===== src/rtl/uart_alu_sequencer.sv =====
// Frame controller between UART rx/tx and a combinational ALU: collects A, B, opcode,
// sends the result byte. Optional trailing checksum byte when UART_ALU_CHKSUM_EN is defined.
module uart_alu_sequencer #(
    parameter int DATA_W      = 8,
    parameter int OP_W        = 6,
    parameter int TIMEOUT_CYC = 100000
) (
    input  logic              clk,
    input  logic              reset,
    input  logic              i_rx_done_tick,
    input  logic [DATA_W-1:0] i_rx_data,
    input  logic              i_tx_done_tick,
    input  logic [DATA_W-1:0] i_alu_res,
    output logic [DATA_W-1:0] o_alu_a,
    output logic [DATA_W-1:0] o_alu_b,
    output logic [OP_W-1:0]   o_alu_op,
    output logic              o_tx_start,
    output logic [DATA_W-1:0] o_tx_data,
    output logic              o_busy,
    output logic              o_frame_err
);

    localparam int CNT_W = (TIMEOUT_CYC > 1) ? $clog2(TIMEOUT_CYC) : 1;
    localparam logic [CNT_W-1:0] CNT_LAST = CNT_W'(TIMEOUT_CYC - 1);

    typedef enum logic [2:0] {
        IDLE,
        GET_B,
        GET_OP,
        CALC,
        WAIT_TX
`ifdef UART_ALU_CHKSUM_EN
        ,
        SEND_CHK,
        WAIT_CHK
`endif
    } state_t;

    state_t            r_state;
    logic [CNT_W-1:0]  r_cnt;
    logic [DATA_W-1:0] r_alu_a;
    logic [DATA_W-1:0] r_alu_b;
    logic [OP_W-1:0]   r_alu_op;
    logic              r_tx_start;
    logic [DATA_W-1:0] r_tx_data;
    logic              r_busy;
    logic              r_frame_err;

    wire w_timeout = (r_cnt == CNT_LAST);

`ifdef UART_ALU_CHKSUM_EN
    function automatic logic [DATA_W-1:0] f_chksum(input logic [DATA_W-1:0] a,
                                                    input logic [DATA_W-1:0] b,
                                                    input logic [OP_W-1:0]   op,
                                                    input logic [DATA_W-1:0] res);
        return a ^ b ^ DATA_W'(op) ^ res;
    endfunction
`endif

    always_ff @(posedge clk) begin
        if (reset) begin
            r_state     <= IDLE;
            r_cnt       <= '0;
            r_alu_a     <= '0;
            r_alu_b     <= '0;
            r_alu_op    <= '0;
            r_tx_start  <= 1'b0;
            r_tx_data   <= '0;
            r_busy      <= 1'b0;
            r_frame_err <= 1'b0;
        end else begin
            r_tx_start  <= 1'b0;
            r_frame_err <= 1'b0;
            case (r_state)
                IDLE: begin
                    r_cnt <= '0;
                    if (i_rx_done_tick) begin
                        r_alu_a <= i_rx_data;
                        r_state <= GET_B;
                    end
                end
                GET_B: begin
                    // An arriving byte beats the timeout on the same cycle.
                    if (i_rx_done_tick) begin
                        r_alu_b <= i_rx_data;
                        r_cnt   <= '0;
                        r_state <= GET_OP;
                    end else if (w_timeout) begin
                        r_cnt       <= '0;
                        r_frame_err <= 1'b1;
                        r_state     <= IDLE;
                    end else begin
                        r_cnt <= r_cnt + 1'b1;
                    end
                end
                GET_OP: begin
                    if (i_rx_done_tick) begin
                        r_alu_op <= i_rx_data[OP_W-1:0];
                        r_cnt    <= '0;
                        r_busy   <= 1'b1;
                        r_state  <= CALC;
                    end else if (w_timeout) begin
                        r_cnt       <= '0;
                        r_frame_err <= 1'b1;
                        r_state     <= IDLE;
                    end else begin
                        r_cnt <= r_cnt + 1'b1;
                    end
                end
                CALC: begin
                    r_tx_data  <= i_alu_res;
                    r_tx_start <= 1'b1;
                    r_state    <= WAIT_TX;
                end
                WAIT_TX: begin
                    if (i_tx_done_tick) begin
`ifdef UART_ALU_CHKSUM_EN
                        r_state <= SEND_CHK;
`else
                        r_busy  <= 1'b0;
                        r_state <= IDLE;
`endif
                    end
                end
`ifdef UART_ALU_CHKSUM_EN
                SEND_CHK: begin
                    // r_tx_data still holds the result byte just sent.
                    r_tx_data  <= f_chksum(r_alu_a, r_alu_b, r_alu_op, r_tx_data);
                    r_tx_start <= 1'b1;
                    r_state    <= WAIT_CHK;
                end
                WAIT_CHK: begin
                    if (i_tx_done_tick) begin
                        r_busy  <= 1'b0;
                        r_state <= IDLE;
                    end
                end
`endif
                default: begin
                    r_busy  <= 1'b0;
                    r_state <= IDLE;
                end
            endcase
        end
    end

    assign o_alu_a     = r_alu_a;
    assign o_alu_b     = r_alu_b;
    assign o_alu_op    = r_alu_op;
    assign o_tx_start  = r_tx_start;
    assign o_tx_data   = r_tx_data;
    assign o_busy      = r_busy;
    assign o_frame_err = r_frame_err;

endmodule


===== config.mk =====
export PLATFORM = asap7
export DESIGN_NAME = uart_alu_sequencer
export DESIGN_NICKNAME = d
export VERILOG_FILES = /design/src/rtl/uart_alu_sequencer.sv
export SDC_FILE = /design/constraint.sdc
export NUM_CORES = 1
export LEC_CHECK = 0
export ABC_AREA = 1
export BUFFER_PORTS_ARGS = -buffer_cell BUFx2_ASAP7_75t_R
export CAP_MARGIN = 20
export CORE_UTILIZATION = 40
export CORNER = BC
export CTS_CLUSTER_DIAMETER = 15
export CTS_CLUSTER_SIZE = 16
export DETAILED_ROUTE_END_ITERATION = 7
export GPL_TIMING_DRIVEN = 0
export MAX_ROUTING_LAYER = M5
export PLACE_DENSITY = 0.64
export SETUP_SLACK_MARGIN = 5.0
export SKIP_LAST_GASP = 1
export SYNTH_ARGS = -nofsm -noshare
export SYNTH_HDL_FRONTEND = slang
export SYNTH_SLANG_ARGS = --single-unit

===== constraint.sdc =====
# times in ps, capacitances in fF
create_clock -name clk -period 310 [get_ports clk]
set_input_delay 15.5 -clock clk [delete_from_list [all_inputs] [get_ports clk]]
set_output_delay 15.5 -clock clk [all_outputs]
set_load 1 [all_outputs]

=== Yosys cells after proc, flatten, opt, wreduce, memory -nomap -nowiden ===
Cells that the tools add are included.

* Bits in latches: 0
* Input port bits: 20
* Word-level logic and storage cells: 44
* Memory bits (writable): 0
* Flip-flop bits (word level): 53
* Memories kept: 0
* ROM bits: 0

* Add/sub/neg operators: 1
* Reductions and logical operators: 10
* Bitwise gates (word level): 2
* Equal/unequal tests: 8
* Multipliers: 0
* Order comparisons: 0
* Div/mod/pow operators: 0
* Shifts and indexed selects: 0
* Muxes and demuxes: 14

{| class="wikitable"
|+ Operators by type and width
! cell !! count
|-
| 2-to-1 mux 17 bit || 2
|-
| case mux 17 bit (2 select lines) || 1
|-
| adder 17 x 1 -> 17 bit (second input constant) || 1
|-
| equality test 17 bit (second input constant) || 1
|-
| 2-to-1 mux 3 bit || 5
|-
| case mux 3 bit (5 select lines) || 1
|-
| AND reduction 2 bit || 4
|-
| equality test 3 x 2 -> 1 bit (second input constant) || 2
|-
| != test 2 bit (second input constant) || 3
|-
| OR reduction 3 bit || 2
|-
| 2-to-1 mux 1 bit || 4
|-
| equality test 3 x 1 -> 1 bit (second input constant) || 1
|-
| equality test 3 bit (second input constant) || 1
|-
| logical NOT 3 bit || 1
|-
| case mux 1 bit (3 select lines) || 1
|-
| AND reduction 3 bit || 1
|-
| inverter 1 bit || 2
|-
| nonzero test 2 bit || 1
|-
| OR reduction 2 bit || 1
|}

=== Longest topological paths before layout ===
Gate-level depths: netlist of run 1.

* Depth in word-level cells: 4
* Depth in mapped cells: 8
* Mapped depth without buffers: 8

=== Least setup slack after synthesis of run 1 ===
Ideal clock, no wire load.

* Path type: reg2reg
* Start point: register r_cnt[0]
* End point: register r_cnt[15]
* Arrival time: 172.8 ps
* Setup slack: 122.1 ps
* Clock period less this slack: 187.9 ps
* Path buffers: 1
* Data required time: 295.0 ps
* Stages on the path, launching flop included: 8
* Cell sequence: DFFHQNx1 > NOR2x2 > NAND2x2 > NOR3x2 > AOI21x1 > OAI21x1 > BUFx6f > AOI21x1

* Word-level cells in the longest chain between the ends: 4
* Elaborated cells between the ends (all ways): 5

{| class="wikitable"
|+ RTL lines
! element !! line !! text
|-
| from (decl) || 40 || <nowiki>logic [CNT_W-1:0] r_cnt;</nowiki>
|-
| from (signal assigned) || 93 || <nowiki>r_cnt <= r_cnt + 1'b1;</nowiki>
|-
| from (signal assigned) || 107 || <nowiki>r_cnt <= r_cnt + 1'b1;</nowiki>
|-
| adder 17 x 1 -> 17 bit / equality test 17 bit (equally long branches) || 93, 107, 49 ||
|-
| 2-to-1 mux 17 bit (*) || 88, 102 ||
|-
| 2-to-1 mux 17 bit (*) || 84 || <nowiki>if (i_rx_done_tick) begin</nowiki>
|-
| case mux 17 bit (2 select lines) (*) || 74 || <nowiki>case (r_state)</nowiki>
|}

Every way passes the cells marked *; elsewhere a longest branch is shown, timed or not.
A chain may end at the register's enable or synchronous reset.

=== Final worst setup path of run 1 ===
Same ends and word-level chain as after synthesis.

==> results of run 1 <==
[repair_timing]
item,4_1_cts,5_1_grt
setup endpoints to repair,0,0
endpoints found under the hold margin,25,0
hold buffers,27,0
[Yosys cell counts (all sizes together)]
library cell	instances	area (um^2)
OR3	1	0.0875
NAND3	4	0.642
AO21	13	1.14
AOI21	5	0.583
OAI21	2	0.233
AND4	1	0.102
AOI211	1	0.175
AND3	8	0.700
DFFHQN	53	15.5
XNOR2	3	0.481
OR4	3	0.306
BUF	11	0.948
OA211	22	2.57
OA21	19	1.94
AND2	6	0.525
NOR3	6	1.22
XOR2	4	0.642
OR5	8	0.933
NAND2	27	2.42
INV	59	2.61
NOR2	31	2.77
[worst register-to-register path: cells and delay by family (launching register included)]
family	cells	stage delay, ps
simple gates	3	57
flops	1	55
compound gates	3	52
buf+inv	1	29
[sequential cells by signal, indices dropped and copies added, names as in the netlist]
signal       count
o_alu_a          8
o_alu_b          8
o_alu_op         6
o_busy           1
o_frame_err      1
o_tx_data        8
o_tx_start       1
r_cnt           17
r_state          3
[cell type report]
| type | instances | share of cell area, % |
|---|---|---|
| tap | 70 | 4.52 |
| clock buffer | 6 | 1.78 |
| multi-input combinational | 164 | 38.7 |
| sequential | 53 | 34.3 |
| timing repair buffer | 78 | 12.6 |
| clock inverter | 1 | 0.226 |
| buffer | 11 | 2.10 |
| inverter | 59 | 5.79 |
[routing by layer]
layer	vias up	GRT usage, %	routed length (um)
M6	0	-	0
M2	1330	14.2	283
M1	1093	-	-
M3	97	11.8	293
M7	-	-	0
M5	0	1.75	20
M4	27	2.02	42
[path summary, 6_finish.rpt]
path / to / slack, ps
max: r_cnt[15] / 105
min: o_busy / 2
max reg2reg: r_cnt[15] / 105
min reg2reg: o_busy / 48
[kinds of logic after synthesis]
logic type	share of synthesized area [%]
and+or+nand+nor	26.6
AOI/OAI and AO/OA	18.2
DFF	42.4
buffers and inverters	9.75
xor gates and xnor gates	3.08
[power by group]
part	switching (mW)	internal [mW]
sequential	0.00793	0.276
clock	0.0852	0.0684
combinational	0.0437	0.0485
[cells in the final DEF, fill, tap and decap left out, types with 6 or more instances in the layout]
cell | synthesis | layout
BUFx2 | 9 | 92
INVx1 | 58 | 58
DFFHQNx1 | 53 | 53
NOR2x1 | 30 | 30
NAND2x1 | 26 | 26
OA211x2 | 22 | 22
OA21x2 | 19 | 19
AO21x1 | 13 | 13
AND3x1 | 8 | 8
OR5x1 | 8 | 8
AND2x2 | 6 | 6
[metrics by stage]
stage          std cells  area [um^2]  power (mW)
6_report             442         45.1       0.529
5_1_grt              442         45.1       0.544
4_1_cts              442         45.1       0.532
3_3_place_gp         408         42.2       0.379
3_5_place_dp         408         42.2       0.379
2_1_floorplan        287         36.5       0.354
==> results by group, run 1 <==
Run
  – # Max-Cap Violations: 0

STA
  – Final count of hold timing violations: 0
  – Clock skew: 5.17 ps
  – Period Utilization, post-route: 66.2%
  – Setup TNS: 0 ps
  – Worst-Margin Slew: 72.3 ps
  – Slew Limit Fails: 0
  – Post-layout min period: 205 ps
  – Worst Slack Setup Final: 105 ps
  – Slew HR: 77.4%
  – Worst hold slack: 1.71 ps
  – Finish-stage setup viols: 0
  – Max frequency: 4870 MHz
  – Unrepaired setup endpoints after global routing: false

Pwr
  – Peak supply drop: 4.41 mV
  – P per Cell Area: 11700 nW/um^2
  – LEAKAGE: 27.4 nW

Layout
  – Share of post-route cells with drive strength above 1: 41.7%
  – Nets: 392
  – Antenna Cells: 0
  – Multi-input gate area: 17.5 um^2
  – Final core occ: 50.2%
  – Area Overhead vs Synth: 23.7%
  – Sequential cell area: 15.5 um^2
  – Fill cells: 482

Clock tree
  – Cts repair resizes: 0
  – Worst skew pair latency: 44 ps
  – Root buffer cell: BUFx2
  – H-tree levels: 2
  – Setup repair bufs after CTS: 0
  – Clock sinks: 53
  – Worst-path clk slew: 37 ps
  – CTS Buf Count: 5
  – CTS Buffer Depth: 2
  – CTS tree: done

Floorplanning
  – Die area: 133 um^2
  – Die height: 11.5 um
  – Initial Util: 40.6%
  – Placeable Area: 89.8 um^2
  – Row cnt: 35
  – Die width: 11.5 um
  – Io pins: 53

Worst setup path
  – Slowest cell on crit path: DFFHQNx1
  – CP max stage delay: 55 ps
  – Crit-path cells: NOR2x2 > NAND2x2 > NOR3x2 > AOI21x1 > OAI21x1 > BUFx6f > AOI21x1
  – Crit Path Max Fanout: 10
  – Number of cells on the critical path: 7
  – Critical Path Sink Type: flip-flop
  – Worst Setup Start Kind: flip-flop
  – CP arrival: 238 ps
  – Delay-heaviest family, CP: simple AND/OR/NAND/NOR gates
  – Kind of critical path: reg -> reg
  – Worst r2r src: r_cnt[0]
  – Worst EP required: 343 ps
  – Worst Setup SP: r_cnt[0]
  – Top cell by count, worst path: AOI21x1
  – FF-to-FF path depth: 7
  – Buf/Inv on CP: 1

Route
  – DRC: 0
  – Vias: 2547
  – Via density: 5.76
  – Pre-antenna DRT Iters: 3
  – Drt initial violations: 38
  – DRT antenna net count: 0
  – WL final: 640 um
  – WL/cell: 1.45 um

Place
  – HPWL after detailed placement: 477 um
  – IO buf count: 51
  – Pre-CTS setup slack: 109 ps
  – GPL Wtd Cong: 0.562

Global routing
  – Global route total overflow: 0
  – Wire length of the first global-routing pass: 1090 um
  – GRT Total Usage: 7.93%
  – Largest net degree at the start of global routing: 17
  – Vias in the first global route: 2433

Synth
  – Synth Register Bits: 53
  – Syn Nets: 307
  – Sequential area share after synthesis: 42.4%
  – Post-Syn Area per Cell: 0.127 um^2
  – Mapped Area: 36.5 um^2
  – Post-synthesis cell type count: 26
  – Ys Warns: 1
  – Syn Inst Count: 287

Hold path
  – Hold wc startpoint: reset
  – Type of the tightest min-delay check: in -> reg
  – Worst hold stages: 4

Run status
  – Status: finished, final reports clean
No activity file was read; power rests on OpenSTA's default activity.
==> run 2, diff against run 1 <==
==> constraint.sdc (replaced) <==
# times in ps, capacitances in fF
create_clock -name clk -period 190 [get_ports clk]
set_input_delay 9.5 -clock clk [delete_from_list [all_inputs] [get_ports clk]]
set_output_delay 9.5 -clock clk [all_outputs]
set_load 1 [all_outputs]
==> run 2 against run 1 <==
Against the previous run: critical path depth shrank 1; global-route usage grew 0.56 points; register-to-register slack lost 100 ps; final cell count grew 8.4%; clock power grew 41%; highest routed layer unchanged; utilization grew 4.0 points; final area grew 8.0%; sequential power grew 63%; clock skew shrank 0.21 ps; critical path type unchanged; largest cell class unchanged; die area is the same; non-clock buffer count grew 36.
==> results by group, run 2 (same netlist as run 1, synthesis figures left out) <==
STA
  – Period Utilization, post-route: 97.3%
  – Slew Limit Fails: 0
  – Post-layout min period: 185 ps
  – Worst Slack Setup Final: 5.10 ps
  – Worst hold slack: 4.23 ps
  – Final count of hold timing violations: 0
  – Worst-Margin Slew: 51.6 ps
  – Clock skew: 4.96 ps
  – Slew HR: 83.9%
  – Max frequency: 5410 MHz
  – Unrepaired setup endpoints after global routing: true
  – Finish-stage setup viols: 0
  – Setup TNS: 0 ps

Clock tree
  – Root buffer cell: BUFx2
  – Worst-path clk slew: 44 ps
  – CTS Buffer Depth: 2
  – Clock sinks: 53
  – Worst skew pair latency: 46 ps
  – CTS Buf Count: 5
  – H-tree levels: 2
  – CTS tree: done

Layout
  – Fill cells: 475
  – Most common cell after layout, fill and taps aside: BUFx2
  – Share of post-route cells with drive strength above 1: 49.4%
  – Fin cells: 479
  – Nets: 428
  – Final core occ: 54.2%
  – Biggest register: r_cnt
  – Most frequent cells in the layout: BUFx2 (110), INVx1 (55), DFFHQNx1 (50)
  – Antenna Cells: 0
  – Max reg flops: 17
  – Area Overhead vs Synth: 33.5%

Worst setup path
  – Worst Setup Start Kind: flip-flop
  – Crit Path Max Fanout: 9
  – Worst EP required: 228 ps
  – CP arrival: 223 ps
  – Critical R2R Capture: o_tx_data[5]
  – Worst Setup EP: o_tx_data[5]
  – Critical Path Sink Type: flip-flop
  – Worst r2r src: r_state[2]
  – FF-to-FF path depth: 6
  – Worst Setup SP: r_state[2]
  – Kind of critical path: reg -> reg
  – Reg-to-reg slack, setup: 5 ps

Route
  – Vias: 2708
  – Wire length on M3: 330 um
  – DRT antenna net count: 0
  – Pre-antenna DRT Iters: 3
  – Drt initial violations: 40
  – DR top layer: M5
  – Wire length on M2: 303 um
  – WL final: 701 um
  – WL M4: 43 um
  – WL/cell: 1.46 um
  – DRC: 0
  – Via density: 5.65

Floorplanning
  – Die area: 133 um^2
  – Row cnt: 35
  – Initial Util: 40.6%
  – Placeable Area: 89.8 um^2
  – Die width: 11.5 um
  – Die height: 11.5 um
  – Io pins: 53

Place
  – DP Cell Count: 408
  – GPL Wtd Cong: 0.589
  – HPWL after detailed placement: 485 um
  – Pre-CTS setup slack: -7.68 ps
  – IO buf count: 51

Global routing
  – Vias in the first global route: 2699
  – Global route total overflow: 0
  – Largest net degree at the start of global routing: 20
  – GRT Total Usage: 8.49%
  – Wire length of the first global-routing pass: 1160 um

Run status
  – Status: finished, final reports clean

Pwr
  – LEAKAGE: 31.1 nW
  – P per Cell Area: 17500 nW/um^2
  – Peak supply drop: 4.94 mV

Run
  – # Max-Cap Violations: 0

Hold path
  – Type of the tightest min-delay check: in -> reg
==> run 2: repair_timing <==
action,4_1_cts,5_1_grt
setup buffers,3,13
resized for setup,4,10
hold buffers,47,0
setup endpoints to repair,18,18
endpoints found under the hold margin,27,0
pin swaps,1,4
==> run 2: area by class of cell <==
| cell class | count | area, um^2 | share of cell area (%) |
|---|---|---|---|
| sequential | 53 | 15.5 | 31.8 |
| inverter | 59 | 2.68 | 5.51 |
| timing repair buffer | 114 | 8.60 | 17.7 |
| tap | 70 | 2.04 | 4.19 |
| multi-input combinational | 164 | 17.8 | 36.5 |
| clock inverter | 3 | 0.773 | 1.59 |
| buffer | 11 | 0.977 | 2.01 |
| clock buffer | 5 | 0.365 | 0.748 |
==> run 2: worst max-delay path: stages, from the launching register on <==
cell and delay (ps):
DFFHQNx1 55, BUFx3 18, BUFx3 12, AND3x1 36, OA21x2 25, OA21x2 16, BUFx2 12
==> run 2: worst min-delay path by stage <==
| stage | from | end | slack, ps | depth (start not counted) |
|---|---|---|---|---|
| after CTS | reset | r_state[0] | 4 | 5 |
| final | i_rx_data[7] | o_alu_a[7] | 4 | 4 |
| after global routing | i_rx_data[7] | o_alu_a[7] | 3 | 4 |
| after detailed placement | reset | o_busy | 20 | 2 |
| after global placement | reset | o_busy | 20 | 2 |
| after floorplan | reset | o_busy | 4 | 1 |
==> run 2: per-stage QoR <==
stage	total power [mW]	area [um^2]
floorplan	0.578	36.5
global placement	0.617	42.2
detailed placement	0.618	42.2
CTS	0.847	47.2
global route	0.875	48.7
finish	0.851	48.7
==> run 2: routing by layer <==
metal  up-vias  GRT usage (%)
M7           -              -
M5           0           1.97
M3          87           12.9
M1        1165              -
M2        1430           14.8
M6           0              -
M4          26           2.14
==> run 2: power breakdown <==
| group | total [mW] | switching (mW) | leakage, nW | internal (mW) |
|---|---|---|---|---|
| registers | 0.463 | 0.0123 | 8.82 | 0.451 |
| clock network | 0.217 | 0.161 | 0.509 | 0.0555 |
| logic | 0.171 | 0.0775 | 21.8 | 0.0931 |
==> run 3, diff against run 2 <==
--- a/config.mk
+++ b/config.mk
@@ -8,14 +8,14 @@
 export ABC_AREA = 1
 export BUFFER_PORTS_ARGS = -buffer_cell BUFx2_ASAP7_75t_R
 export CAP_MARGIN = 20
-export CORE_UTILIZATION = 40
+export CORE_UTILIZATION = 55
 export CORNER = BC
 export CTS_CLUSTER_DIAMETER = 15
 export CTS_CLUSTER_SIZE = 16
 export DETAILED_ROUTE_END_ITERATION = 7
 export GPL_TIMING_DRIVEN = 0
 export MAX_ROUTING_LAYER = M5
-export PLACE_DENSITY = 0.64
+export PLACE_DENSITY = 0.82
 export SETUP_SLACK_MARGIN = 5.0
 export SKIP_LAST_GASP = 1
 export SYNTH_ARGS = -nofsm -noshare
==> run 3 against run 2 <==
Against the previous run: flip-flop and latch count unchanged; sequential power barely moved; register-to-register slack gained 4 ps; highest routed layer unchanged; clock skew rose by 0.14 ps; combinational power barely moved; final cell count down 3.1%; final area is 1.5% lower; global-route usage increased by 2.8 points; critical path type unchanged; total power is 6.6% higher; non-clock buffer count fell by 3.
==> results by group, run 3 (same netlist as run 1, synthesis figures left out) <==
STA
  – Slew HR: 84.8%
  – Worst-Margin Slew: 48.6 ps
  – Post-layout min period: 181 ps
  – Slew Limit Fails: 0
  – Unrepaired setup endpoints after global routing: true
  – Finish-stage setup viols: 0
  – Max frequency: 5520 MHz
  – Worst Slack Setup Final: 8.76 ps
  – Final count of hold timing violations: 0
  – Worst hold slack: 6.62 ps
  – Period Utilization, post-route: 95.4%
  – Clock skew: 5.09 ps

Clock tree
  – CTS Buf Count: 5
  – Clock sinks: 53
  – CTS Buffer Depth: 2
  – Worst-path clk slew: 40 ps
  – Worst skew pair latency: 45 ps
  – H-tree levels: 2
  – CTS tree: done
  – Root buffer cell: BUFx2

Route
  – WL final: 703 um
  – Vias: 2775
  – Drt initial violations: 32
  – DRC: 0
  – Via density: 5.98
  – Wire length on M2: 274 um
  – Pre-antenna DRT Iters: 3
  – WL M4: 54 um
  – Wire length on M3: 341 um
  – WL/cell: 1.52 um
  – DRT antenna net count: 0

Layout
  – Most common cell after layout, fill and taps aside: BUFx2
  – Max reg flops: 17
  – Nets: 425
  – Fill cells: 324
  – Antenna Cells: 0
  – Share of post-route cells with drive strength above 1: 48.3%
  – Most frequent cells in the layout: BUFx2 (110), INVx1 (57), DFFHQNx1 (51)
  – Area Overhead vs Synth: 31.5%
  – Biggest register: r_cnt

Pwr
  – Peak supply drop: 6.44 mV
  – P per Cell Area: 18900 nW/um^2
  – LEAKAGE: 31.0 nW

Worst setup path
  – Slowest cell on crit path: DFFHQNx1
  – Crit-path cells: INVx1 > AO21x1 > BUFx6f > BUFx6f > OR4x1 > AO21x1 > NOR2x1
  – Crit Path Max Fanout: 5
  – Worst Setup Start Kind: flip-flop
  – Kind of critical path: reg -> reg
  – CP max stage delay: 51 ps
  – Worst EP required: 225 ps
  – Critical Path Sink Type: flip-flop
  – CP arrival: 216 ps

Hold path
  – Type of the tightest min-delay check: in -> reg

Floorplanning
  – Die area: 103 um^2
  – Row cnt: 29
  – Initial Util: 57.5%
  – Placeable Area: 63.4 um^2
  – Die height: 10.1 um
  – Io pins: 53
  – Die width: 10.1 um

Global routing
  – Vias in the first global route: 2703
  – Wire length of the first global-routing pass: 1160 um
  – Largest net degree at the start of global routing: 19
  – GRT Total Usage: 11.3%
  – Global route total overflow: 0

Run status
  – Status: finished, final reports clean

Place
  – HPWL after detailed placement: 476 um
  – IO buf count: 51
  – Pre-CTS setup slack: -6.58 ps
  – GPL Wtd Cong: 0.583

Run
  – # Max-Cap Violations: 0
[run 3: path summary, 6_finish.rpt]
kind                              endpoint  slack (ps)       start  cells after the start
worst max-delay path              r_cnt[3]           9  r_state[0]                      7
worst min-delay path            r_state[0]           7       reset                      5
worst min register to register    r_cnt[3]          50    r_cnt[3]                      2
worst max register to register    r_cnt[3]           9  r_state[0]                      7
[run 3: cell type report]
class                      instances  area (um^2)  share of cell area (%)
multi-input combinational        164         17.8                    37.0
sequential                        53         15.5                    32.3
timing repair buffer             111         8.40                    17.5
inverter                          59         2.62                    5.47
tap                               58         1.69                    3.52
buffer                            11        0.977                    2.04
clock buffer                       6        0.802                    1.67
clock inverter                     2        0.233                   0.486
[run 3: worst max-delay path: cells and delay by family, from the launching register on]
kind                   cells  cell delay (ps)
AOI/OAI and AO/OA          2               40
buffers and inverters      3               44
DFF                        1               51
and+or+nand+nor            2               34
[run 3: layer usage]
layer	GRT usage [%]	vias to the layer above	part of all wire (%)
M1	-	1159	-
M2	18.5	1448	39
M4	2.68	29	7.7
M5	3.25	0	4.4
M6	-	0	0
M3	17.8	139	49
M7	-	-	0
[run 3: power breakdown]
part           switching, mW  total (mW)  internal, mW
logic                 0.0794       0.171        0.0916
registers             0.0118       0.463         0.451
clock network          0.155       0.273         0.119
total                  0.246       0.907         0.661
[run 3: stage by stage]
step                      setup TNS (ps)  cells  area (um^2)  util, %  total power [mW]
final                                  0    464         48.0     75.7             0.907
after global routing                   0    464         48.0     75.7             0.927
after CTS                          -1.78    457         47.0     74.0             0.902
after detailed placement           -63.7    396         41.9     66.0             0.618
after global placement             -57.7    396         41.9     66.0             0.616
after floorplan                        0    287         36.5        -             0.578
[run 3: timing repair]
| item | CTS | global route |
|---|---|---|
| hold buffers | 47 | 0 |
| setup buffers | 6 | 7 |
| pin swaps | 1 | 6 |
| resized for setup | 3 | 6 |
| endpoints found under the hold margin | 27 | 0 |
| endpoints found under the setup margin | 18 | 17 |
